<file path="src/rtl/uart_rx.sv">
`default_nettype none
// +--------------------------------------------------------------------------+
// | Module   : uart_rx                                                       |
// | Purpose  : 16x-oversampling UART receiver, LSB-first, feeds the RX fifo. |
// |            Optional parity stage enabled by `define UART_RX_PARITY_EN.   |
// | Revision : 1.0  initial release                                          |
// +--------------------------------------------------------------------------+
module uart_rx #(
  parameter int DBIT       = 8,
  parameter int SB_TICK    = 16,
  parameter int PARITY_ODD = 0
) (
  input  logic            clk,
  input  logic            reset_n,
  input  logic            rx,
  input  logic            s_tick,
  output logic            rx_done_tick,
  output logic [DBIT-1:0] dout,
  output logic            frame_err,
  output logic            parity_err
);

  localparam int NW = (DBIT > 1) ? $clog2(DBIT) : 1;
  // Stop-bit spans above 16 ticks need a wider tick counter.
  localparam int SW = ($clog2(SB_TICK) > 4) ? $clog2(SB_TICK) : 4;

  localparam logic [NW-1:0] c_n_last = NW'(DBIT - 1);
  localparam logic [SW-1:0] c_s_mid  = SW'(7);
  localparam logic [SW-1:0] c_s_bit  = SW'(15);
  localparam logic [SW-1:0] c_s_stop = SW'(SB_TICK - 1);

  typedef enum logic [2:0] {
    IDLE   = 3'd0,
    START  = 3'd1,
    DATA   = 3'd2,
    PARITY = 3'd3,
    STOP   = 3'd4
  } state_t;

  state_t          r_state;
  logic            r_rx_meta;
  logic            r_rxs;
  logic            r_rxp;
  logic [SW-1:0]   r_s;
  logic [NW-1:0]   r_n;
  logic [DBIT-1:0] r_b;
  logic [DBIT-1:0] r_dout;
  logic            r_done;
  logic            r_ferr;

`ifdef UART_RX_PARITY_EN
  localparam logic c_parity_odd = (PARITY_ODD != 0);
  logic r_perr;
  logic r_perr_out;
`endif

  always_ff @(posedge clk or negedge reset_n) begin
    if (!reset_n) begin
      r_rx_meta <= 1'b1;
      r_rxs     <= 1'b1;
      r_rxp     <= 1'b1;
    end else begin
      r_rx_meta <= rx;
      r_rxs     <= r_rx_meta;
      r_rxp     <= r_rxs;
    end
  end

  always_ff @(posedge clk or negedge reset_n) begin
    if (!reset_n) begin
      r_state <= IDLE;
      r_s     <= '0;
      r_n     <= '0;
      r_b     <= '0;
      r_dout  <= '0;
      r_done  <= 1'b0;
      r_ferr  <= 1'b0;
`ifdef UART_RX_PARITY_EN
      r_perr     <= 1'b0;
      r_perr_out <= 1'b0;
`endif
    end else begin
      r_done <= 1'b0;
      r_ferr <= 1'b0;
`ifdef UART_RX_PARITY_EN
      r_perr_out <= 1'b0;
`endif
      case (r_state)
        IDLE: begin
          // Edge-triggered start so a line stuck low cannot re-arm the receiver.
          if (r_rxp && !r_rxs) begin
            r_state <= START;
            r_s     <= '0;
          end
        end

        START: begin
          if (s_tick) begin
            if (r_s == c_s_mid) begin
              if (!r_rxs) begin
                r_state <= DATA;
                r_s     <= '0;
                r_n     <= '0;
              end else begin
                r_state <= IDLE;
              end
            end else begin
              r_s <= r_s + 1'b1;
            end
          end
        end

        DATA: begin
          if (s_tick) begin
            if (r_s == c_s_bit) begin
              r_b <= {r_rxs, r_b[DBIT-1:1]};
              r_s <= '0;
              if (r_n == c_n_last) begin
`ifdef UART_RX_PARITY_EN
                r_state <= PARITY;
`else
                r_state <= STOP;
`endif
              end else begin
                r_n <= r_n + 1'b1;
              end
            end else begin
              r_s <= r_s + 1'b1;
            end
          end
        end

`ifdef UART_RX_PARITY_EN
        PARITY: begin
          if (s_tick) begin
            if (r_s == c_s_bit) begin
              r_perr  <= (^r_b) ^ r_rxs ^ c_parity_odd;
              r_s     <= '0;
              r_state <= STOP;
            end else begin
              r_s <= r_s + 1'b1;
            end
          end
        end
`endif

        STOP: begin
          if (s_tick) begin
            if (r_s == c_s_stop) begin
              r_state <= IDLE;
              if (r_rxs) begin
                r_dout <= r_b;
                r_done <= 1'b1;
`ifdef UART_RX_PARITY_EN
                r_perr_out <= r_perr;
`endif
              end else begin
                r_ferr <= 1'b1;
              end
            end else begin
              r_s <= r_s + 1'b1;
            end
          end
        end

        default: r_state <= IDLE;
      endcase
    end
  end

  assign rx_done_tick = r_done;
  assign dout         = r_dout;
  assign frame_err    = r_ferr;

`ifdef UART_RX_PARITY_EN
  assign parity_err = r_perr_out;
`else
  logic w_unused_parity_odd;
  assign w_unused_parity_odd = (PARITY_ODD != 0);
  assign parity_err          = 1'b0;
`endif

endmodule
`default_nettype wire

</file>
<file path="config.mk">
export PLATFORM = asap7
export DESIGN_NAME = uart_rx
export DESIGN_NICKNAME = d
export VERILOG_FILES = /design/src/rtl/uart_rx.sv
export SDC_FILE = /design/constraint.sdc
export NUM_CORES = 1
export LEC_CHECK = 0
export BUFFER_PORTS_ARGS = -buffer_cell BUFx2_ASAP7_75t_R
export CAP_MARGIN = 20
export CORE_MARGIN = 2
export CORE_UTILIZATION = 40
export CORNER = BC
export CTS_CLUSTER_DIAMETER = 15
export DETAILED_ROUTE_END_ITERATION = 10
export HOLD_SLACK_MARGIN = 10.0
export PLACE_DENSITY = 0.67
export SLEW_MARGIN = 5
export SYNTH_ARGS = -nofsm -noshare
export SYNTH_HDL_FRONTEND = slang
export SYNTH_SLANG_ARGS = --single-unit
</file>
<file path="constraint.sdc">
# times in ps, capacitances in fF
create_clock -name clk -period 215 [get_ports clk]
set_input_delay 10.75 -clock clk [delete_from_list [all_inputs] [get_ports clk]]
set_output_delay 10.75 -clock clk [all_outputs]
set_load 2 [all_outputs]
</file>
==> results of run 1 <==
## per-layer routing
layer  GRT usage  routed length, um  vias to the layer above
M5        0.0101                 11                        0
M3        0.0743                201                       54
M1             -                  -                      639
M4        0.0168                 30                       16
M2        0.0753                156                      878
M6             0                  0                        0
M7             0                  0                        -
## final cells by class
| type | instances | area (um^2) | area share |
|---|---|---|---|
| sequential | 31 | 11.8 | 0.397 |
| multi-input combinational | 99 | 10.4 | 0.351 |
| inverter | 23 | 1.02 | 0.0345 |
| clock buffer | 7 | 0.773 | 0.0261 |
| timing repair buffer | 34 | 2.62 | 0.0888 |
| tap | 56 | 1.63 | 0.0552 |
| tie | 32 | 1.40 | 0.0473 |
## cells by family after synthesis
kind of cell / Yosys count / synth area share
and+or+nand+nor: 57 / 0.225
AOI/OAI and AO/OA: 41 / 0.191
buffers and inverters: 33 / 0.0945
DFF: 31 / 0.479
other: 2 / 0.00357
xor gates and xnor gates: 1 / 0.00654
## cell usage in the layout, fill, tap and decap left out
cell	count
BUFx2	29
BUFx3	10
OR4x1	2
AND2x2	13
TIEHIx1	31
AO32x1	2
OA31x2	1
BUFx8	1
OAI22x1	2
BUFx12	1
NAND2x1	16
INVx2	1
AO221x1	1
TIELOx1	1
OR4x2	2
OA211x2	3
AOI21x1	8
AND4x1	5
NOR2x1	2
AO32x2	1
OA22x2	3
OAI21x1	2
OR2x2	1
AO21x1	8
OA21x2	10
AND3x1	8
NOR3x1	1
INVx1	22
OR3x2	1
OR3x1	4
DFFASRHQNx1	31
NAND3x1	1
XOR2x2	1
NAND3x2	1
## power groups by stage
stage | logic (mW) | registers (mW) | clock network, mW
global route | 0.398 | 0.223 | 0.163
finish | 0.381 | 0.221 | 0.155
detailed placement | 0.373 | 0.227 | 0
floorplan | 0.372 | 0.218 | 0
CTS | 0.380 | 0.222 | 0.157
global placement | 0.372 | 0.226 | 0
## how the worst min path moves through the flow
stage / cells after the start / from / slack [ps] / endpoint
3_5_place_dp: 1 / rx / 13 / r_rx_meta
6_report: 5 / reset_n / 12 / r_rx_meta
4_1_cts: 5 / reset_n / 13 / r_rxp
2_1_floorplan: 0 / reset_n / -15 / r_rx_meta
5_1_grt: 5 / reset_n / 12 / r_rx_meta
3_3_place_gp: 1 / rx / 12 / r_rx_meta
## what timing repair did
action / CTS / global route
setup endpoints to repair: 0 / 0
hold buffers: 11 / 0
resized for setup: 0 / 0
endpoints found under the hold margin: 34 / 0
## through the flow
step / area (um^2) / utilization / power [mW] / hold WS (ps) / worst slack (ps)
after CTS: 29.6 / 0.503 / 0.758 / 12.7 / 16.2
after floorplan: 25.8 / - / 0.590 / -15.0 / 26.2
after global routing: 29.6 / 0.503 / 0.784 / 12.2 / 9.76
after global placement: 28.0 / 0.476 / 0.598 / 12.2 / 19.8
after detailed placement: 28.0 / 0.476 / 0.600 / 12.5 / 18.0
final: 29.6 / 0.503 / 0.757 / 12.4 / 15.6
## worst register-to-register path, stage delays in order, from the launching register on
cell	delay, ps
DFFASRHQNx1	63
INVx1	21
OR4x1	26
OA211x2	39
NAND3x2	19
AO32x1	21
## state kept, by name, indices dropped and copies added, names as in the netlist
name          flops
dout              8
r_b               8
r_s               4
r_n               3
r_state           3
frame_err         1
r_rx_meta         1
r_rxp             1
r_rxs             1
rx_done_tick      1
==> flow_summary.json, run 1 <==
{
  "status": "complete, no violations",
  "cts_tree": "built",
  "fmax_mhz": 5020,
  "synth_cells": 165,
  "synthTopCellsByArea": "DFFASRHQNx1 (48%), NAND2x1 (5.7%), AND2x2 (4.6%), BUFx6f (4.2%), OA21x2 (4.2%)",
  "holdCritPathClass": "input port to asynchronous set/reset pin",
  "r2r_end": "r_state[1]",
  "routabilityCongestion": 0.542,
  "r2r_slack_ps": 16,
  "synth_area_um2": 24.5,
  "p_sw_frac": 0.411,
  "seq_area_frac_synth": 0.479,
  "layout.nets": 230,
  "relSlewSlack": 0.717,
  "path_clk_slew_ps": 21,
  "tns_ps": 0,
  "cts_max_level": 2,
  "post-synth-top-count-cell": "DFFASRHQNx1",
  "grt_remaining_overflow": 0,
  "placed_cells": 264,
  "pin_count": 15,
  "firstDrtPassIters": 2,
  "crit_arrival_ps": 225,
  "crit_chain": "INVx1 > OR4x1 > OA211x2 > NAND3x2 > AO32x1",
  "syn2layout_area_growth_pct": 20.6,
  "vias": 1587,
  "initial_core_util": 0.417,
  "dpl.hpwl_um": 290,
  "critPathTopFamily": "flip-flops",
  "vias_per_cell": 5.63,
  "async_flop_share": 1.00,
  "p_leak_nw": 15.1,
  "setup_viol": 0,
  "cpPeakStageDelay_ps": 63,
  "synth_flop_cell": "DFFASRHQNx1",
  "yosys-top-cells-count": "DFFASRHQNx1 (31), INVx1 (22), NAND2x1 (16)",
  "core_area_um2": 58.8,
  "drive_above_1_share": 0.350,
  "clockRootBuffer": "BUFx2",
  "layout_min_cycle_time_ps": 199,
  "crit_end": "r_state[1]",
  "ys_ff_latch": 31,
  "synth.top_cell.area_share": 0.479,
  "slowest_stage": "DFFASRHQNx1",
  "fin_crit_sh": 0.927,
  "row_count": 28,
  "diodes": 0,
  "vdd_drop_max_mv": 6.13,
  "cp_max_fo": 9,
  "clkSinkCount": 31,
  "clock_tree.buffer_depth": 2,
  "routed_wl_um": 400,
  "post-cts-setup-buffers": 0,
  "grt_pass1_wl_um": 655,
  "critPathCaptureType": "flop",
  "critPathKind": "flop to flop",
  "slew_viol_final": 0,
  "p_seq_frac": 0.292,
  "cp.required_ps": 241,
  "r2r-start": "r_state[0]",
  "pwr-share-comb": 0.503,
  "die_x_um": 11.8,
  "synth.avg_cell_area_um2": 0.149,
  "setup.worst_path.start": "r_state[0]",
  "worstMarginPinSlew_ps": 90.6,
  "io_buffers": 13,
  "clk_latency_ps": 36,
  "startpoint_type": "flop",
  "p_per_area_nw_per_um2": 25600,
  "ant_nets": 0,
  "cts_made_buffers": 5,
  "grt_start_max_net_pins": 29,
  "instances_no_fill": 282,
  "yosysWarnings": 1,
  "clkPwrFrac": 0.205,
  "drtIter0Drc": 44,
  "crit_cells": 5,
  "rsz0062_at_grt": "false",
  "final-hold-violation-count": 0,
  "die_y_um": 11.8,
  "cap_violations": 0,
  "ff2ff_path_depth": 5,
  "crit_buf_inv": 1,
  "fillers": 322,
  "internal_power_mw": 0.445,
  "skew_ps": 2.89,
  "fp.dieArea_um2": 140,
  "grtUsageTotal": 0.0363,
  "grt_pass1_vias": 1471,
  "ys_types": 34,
  "drc": 0,
  "p_sw_mw": 0.311,
  "detail_route.wl_per_cell_um": 1.42,
  "synth_top_area_cell": "DFFASRHQNx1"
}
(Power assumes the default switching activity.)
==> inputs of run 2 (changes only) <==
- CORE_MARGIN: 2 -> 1
- SKIP_LAST_GASP: unset -> 1
==> run 2 against run 1 <==
  * Count of clock-buffer cells in the layout is the same
  * Power grew 0.71%
  * Non-clock buffer count is the same
  * Final cell count grew 0.35%
  * Combinational power shrank 1%
  * Via count grew 0.82%
  * Register-to-register slack lost 7 ps
  * Wire length shrank 6.8%
  * Die area shrank 31%
  * Worst setup slack lost 7.3 ps
  * Critical path depth is the same
  * Largest cell class unchanged
  * Sequential share of layout area shrank 0.098 points
==> flow_summary.json, run 2 (synthesized netlist as in run 1, its figures left out) <==
{
  "p_leak_nw": 15.2,
  "grt_pass1_wl_um": 653,
  "detail_route.wl_per_cell_um": 1.32,
  "grt_start_max_net_pins": 29,
  "final-hold-violation-count": 0,
  "placed_area_um2": 28.0,
  "vias": 1600,
  "clk_latency_ps": 38,
  "clkSinkCount": 31,
  "startpoint_type": "flop",
  "post-cts-setup-buffers": 0,
  "holdCritPathClass": "input port to asynchronous set/reset pin",
  "dpl.hpwl_um": 275,
  "grtUsageTotal": 0.0514,
  "io_buffers": 13,
  "critPathCaptureType": "flop",
  "p_per_area_nw_per_um2": 25700,
  "grt_pass1_vias": 1517,
  "cts_made_buffers": 5,
  "die_x_um": 9.83,
  "tns_ps": 0,
  "skew_ps": 3.50,
  "rsz0062_at_grt": "false",
  "crit_arrival_ps": 234,
  "fp.dieArea_um2": 96.6,
  "status": "complete, no violations",
  "vdd_drop_max_mv": 5.98,
  "firstDrtPassIters": 3,
  "cts_tree": "built",
  "diodes": 0,
  "cts_resized": 0,
  "ant_nets": 0,
  "path_clk_slew_ps": 23,
  "drc": 0,
  "clock_tree.buffer_depth": 2,
  "routabilityCongestion": 0.520,
  "power_mw": 0.762,
  "row_count": 28,
  "instances_no_fill": 283,
  "fillers": 309,
  "fin_crit_sh": 0.961,
  "layout.nets": 230,
  "final_area_um2": 29.6,
  "layout_common_cells": "DFFASRHQNx1 (31), TIEHIx1 (31), BUFx2 (29)",
  "setup_viol": 0,
  "pin_count": 15,
  "finish.utilization": 0.504,
  "placed_cells": 264,
  "postCtsHoldBufs": 11,
  "initial_core_util": 0.417,
  "drive_above_1_share": 0.352,
  "cp_max_fo": 10,
  "relSlewSlack": 0.733,
  "worstMarginPinSlew_ps": 85.4,
  "critPathKind": "flop to flop",
  "vias_per_cell": 5.65,
  "cts_max_level": 2,
  "die_y_um": 9.83,
  "cp.required_ps": 243,
  "syn2layout_area_growth_pct": 20.9,
  "clockRootBuffer": "BUFx2",
  "cap_violations": 0,
  "routed_wl_um": 373,
  "fmax_mhz": 4840,
  "drtIter0Drc": 21,
  "layout_min_cycle_time_ps": 207,
  "slew_viol_final": 0,
  "grt_remaining_overflow": 0,
  "core_area_um2": 58.8
}
==> run 2: changes by cell type in the layout (fill, tap and decap cells not counted) <==
cell   previous run  this run
INVx3             0         1
==> run 2: critical path, stage by stage (launching register included) <==
cell         delay (ps)
DFFASRHQNx1          68
INVx1                22
OR4x1                27
OA211x2              39
NAND3x2              18
AO32x1               21
==> run 2: metal layers <==
| layer | part of all wire | routed length, um | track usage | up-vias |
|---|---|---|---|---|
| M3 | 0.48 | 179 | 0.0987 | 78 |
| M2 | 0.41 | 152 | 0.118 | 867 |
| M6 | 0 | 0 | 0 | 0 |
| M7 | 0 | 0 | 0 | - |
| M4 | 0.083 | 31 | 0.0204 | 15 |
| M1 | - | - | - | 640 |
| M5 | 0.029 | 11 | 0.0147 | 0 |
==> run 2: report_power, final <==
part / internal [mW] / switching [mW]
Clock: 0.0858 / 0.0777
Combinational: 0.169 / 0.208
Sequential: 0.192 / 0.0299
Total: 0.447 / 0.315
==> run 2: final timing paths <==
kind                            startpoint         end  slack [ps]  depth (start not counted)
worst max-delay path            r_state[0]  r_state[1]           8                          5
worst min-delay path               reset_n       r_rxs          13                          5
worst max register to register  r_state[0]  r_state[1]           8                          5
worst min register to register   r_rx_meta       r_rxs          31                          1
max in group asynchronous          reset_n      r_n[0]         164                          5
min in group clk                    s_tick   frame_err          16                          4
==> run 2: final cells by class <==
cell class	count	area (um^2)	share of cell area
clock inverters	1	0.0729	0.00246
well taps	56	1.63	0.0551
repair buffers	34	2.62	0.0885
clock buffers	7	0.773	0.0261
multi-input cells	99	10.4	0.350
inverters	23	1.02	0.0344
flip-flops and latches	31	11.8	0.396
tie cells	32	1.40	0.0472
==> run 2: per-stage QoR <==
step                      hold WS [ps]  worst slack [ps]
final                             13.2              8.28
after global routing              13.1              2.28
after CTS                         12.1              9.03
after detailed placement          12.0              10.7
after global placement            11.9              14.8
after floorplan                  -15.0              26.2
==> inputs of run 3 (changes only) <==
- CORE_MARGIN: 1 -> unset
- GPL_TIMING_DRIVEN: unset -> 0
==> run 3 against run 2 <==
  * Power is 3.6% higher
  * Count of clock-buffer cells in the layout stayed put
  * Combinational power is 9.0% higher
  * Utilization is 0.72 points higher
  * Die area stayed put
  * Critical path type unchanged
  * Via count is 1.5% higher
  * Fmax is 1.9% higher
  * Highest routed layer unchanged
  * Worst setup slack better by 3.9 ps
  * Register-to-register slack better by 4 ps
  * Final area is 1.4% higher
  * Wire length is 4.0% higher
  * Sequential share of layout area is 0.56 points lower
==> flow_summary.json, run 3 (synthesized netlist as in run 1, its figures left out) <==
{
  "pwr-share-comb": 0.520,
  "cp.required_ps": 240,
  "layout_min_cycle_time_ps": 203,
  "diodes": 0,
  "path_clk_slew_ps": 24,
  "drtIter0Drc": 53,
  "timing.hold.ws_ps": 12.8,
  "drive_above_1_share": 0.352,
  "fin_crit_sh": 0.943,
  "setup_viol": 0,
  "worstMarginPinSlew_ps": 94.7,
  "drc": 0,
  "cap_violations": 0,
  "rsz0062_at_grt": "false",
  "cts_tree": "built",
  "grt_remaining_overflow": 0,
  "pre_cts_ws_ps": 19.1,
  "cp_max_fo": 10,
  "tns_ps": 0,
  "p_sw_mw": 0.322,
  "routabilityCongestion": 0.496,
  "layout_common_cells": "DFFASRHQNx1 (31), TIEHIx1 (31), BUFx2 (30)",
  "pin_count": 15,
  "slew_viol_final": 0,
  "fp.dieArea_um2": 96.6,
  "grt_start_max_net_pins": 29,
  "cpPeakStageDelay_ps": 55,
  "cts_max_level": 2,
  "vias_per_cell": 5.74,
  "die_y_um": 9.83,
  "grtUsageTotal": 0.0527,
  "clk_latency_ps": 38,
  "holdCritPathClass": "input port to asynchronous set/reset pin",
  "vias": 1624,
  "syn2layout_area_growth_pct": 22.6,
  "initial_core_util": 0.417,
  "fillers": 321,
  "ant_nets": 0,
  "p_leak_nw": 15.9,
  "vdd_drop_max_mv": 5.86,
  "skew_ps": 3.72,
  "final.setup.worst_slack_ps": 12.2,
  "internal_power_mw": 0.467,
  "fmax_mhz": 4930,
  "crit_arrival_ps": 227,
  "clock_tree.buffer_depth": 2,
  "critPathKind": "flop to flop",
  "final-hold-violation-count": 0,
  "power_mw": 0.789,
  "firstDrtPassIters": 2,
  "routed_wl_um": 388,
  "layout.nets": 230,
  "p_per_area_nw_per_um2": 26300,
  "slowest_stage": "DFFASRHQNx1",
  "p_sw_frac": 0.408,
  "core_area_um2": 58.8,
  "io_buffers": 13,
  "grt_pass1_vias": 1448,
  "clkPwrFrac": 0.209,
  "critPathCaptureType": "flop",
  "relSlewSlack": 0.704,
  "cts_made_buffers": 5,
  "p_seq_frac": 0.271,
  "die_x_um": 9.83,
  "crit_chain": "BUFx6f > NAND2x1 > OR2x2 > OR4x2 > BUFx6f > NAND2x1 > OA21x2",
  "row_count": 28,
  "grt_pass1_wl_um": 658,
  "clkSinkCount": 31,
  "detail_route.wl_per_cell_um": 1.37,
  "clockRootBuffer": "BUFx2",
  "dpl.hpwl_um": 273,
  "startpoint_type": "flop",
  "status": "complete, no violations"
}
run 3: changes by cell type in the layout (fill, tap and decap cells not counted):
cell    before  now
BUFx6f       0    7
BUFx4f       0    1
BUFx3       10    1
BUFx2       29   30
run 3: cell type report:
cell class	count	area, um^2	share of cell area
Timing Repair Buffer	24	1.75	0.0582
Multi-Input combinational cell	99	10.4	0.345
Tie cell	32	1.40	0.0466
Clock buffer	7	0.773	0.0257
Sequential cell	31	11.8	0.391
Clock inverter	1	0.0729	0.00242
Inverter	23	1.02	0.0339
Tap cell	56	1.63	0.0543
Buffer	10	1.30	0.0432
run 3: timing repair:
action                                 in CTS  in global routing
resized for setup                           0                  0
hold buffers                               11                  0
setup buffers                               0                  0
endpoints found under the hold margin      33                  0
run 3: metrics by stage:
stage,cells,util,cell area [um^2]
CTS,283,0.511,30.1
global route,283,0.511,30.1
detailed placement,264,0.483,28.4
global placement,264,0.483,28.4
finish,283,0.511,30.1
floorplan,195,-,25.8
run 3: per-layer routing:
metal	GRT usage	vias to the layer above	routed length [um]
M1	-	640	-
M2	0.126	895	160
M3	0.0971	74	188
M4	0.0187	15	27
M5	0.0173	0	11
M6	0	0	0
M7	0	-	0
run 3: critical path, delay by kind of cell, from the launching register on:
family | cells | cell delay (ps)
AO/OA/AOI/OAI | 1 | 17
buffers and inverters | 2 | 38
flip-flops | 1 | 55
AND/OR/NAND/NOR | 4 | 77
run 3: power groups by stage:
stage / sequential [mW] / clock (mW) / combinational, mW
5_1_grt: 0.216 / 0.173 / 0.430
6_report: 0.214 / 0.165 / 0.411
3_3_place_gp: 0.219 / 0 / 0.403
2_1_floorplan: 0.218 / 0 / 0.372
4_1_cts: 0.214 / 0.167 / 0.411
3_5_place_dp: 0.219 / 0 / 0.406
run 3: worst paths after layout:
path / start / end / slack [ps] / cells after the start
setup / recovery: r_state[0] / r_b[7] / 12 / 7
hold / removal: reset_n / r_rxs / 13 / 5
setup reg to reg: r_state[0] / r_b[7] / 12 / 7
hold reg to reg: r_rx_meta / r_rxs / 32 / 1
max in group asynchronous: reset_n / r_n[0] / 160 / 5
min in group clk: s_tick / frame_err / 16 / 4
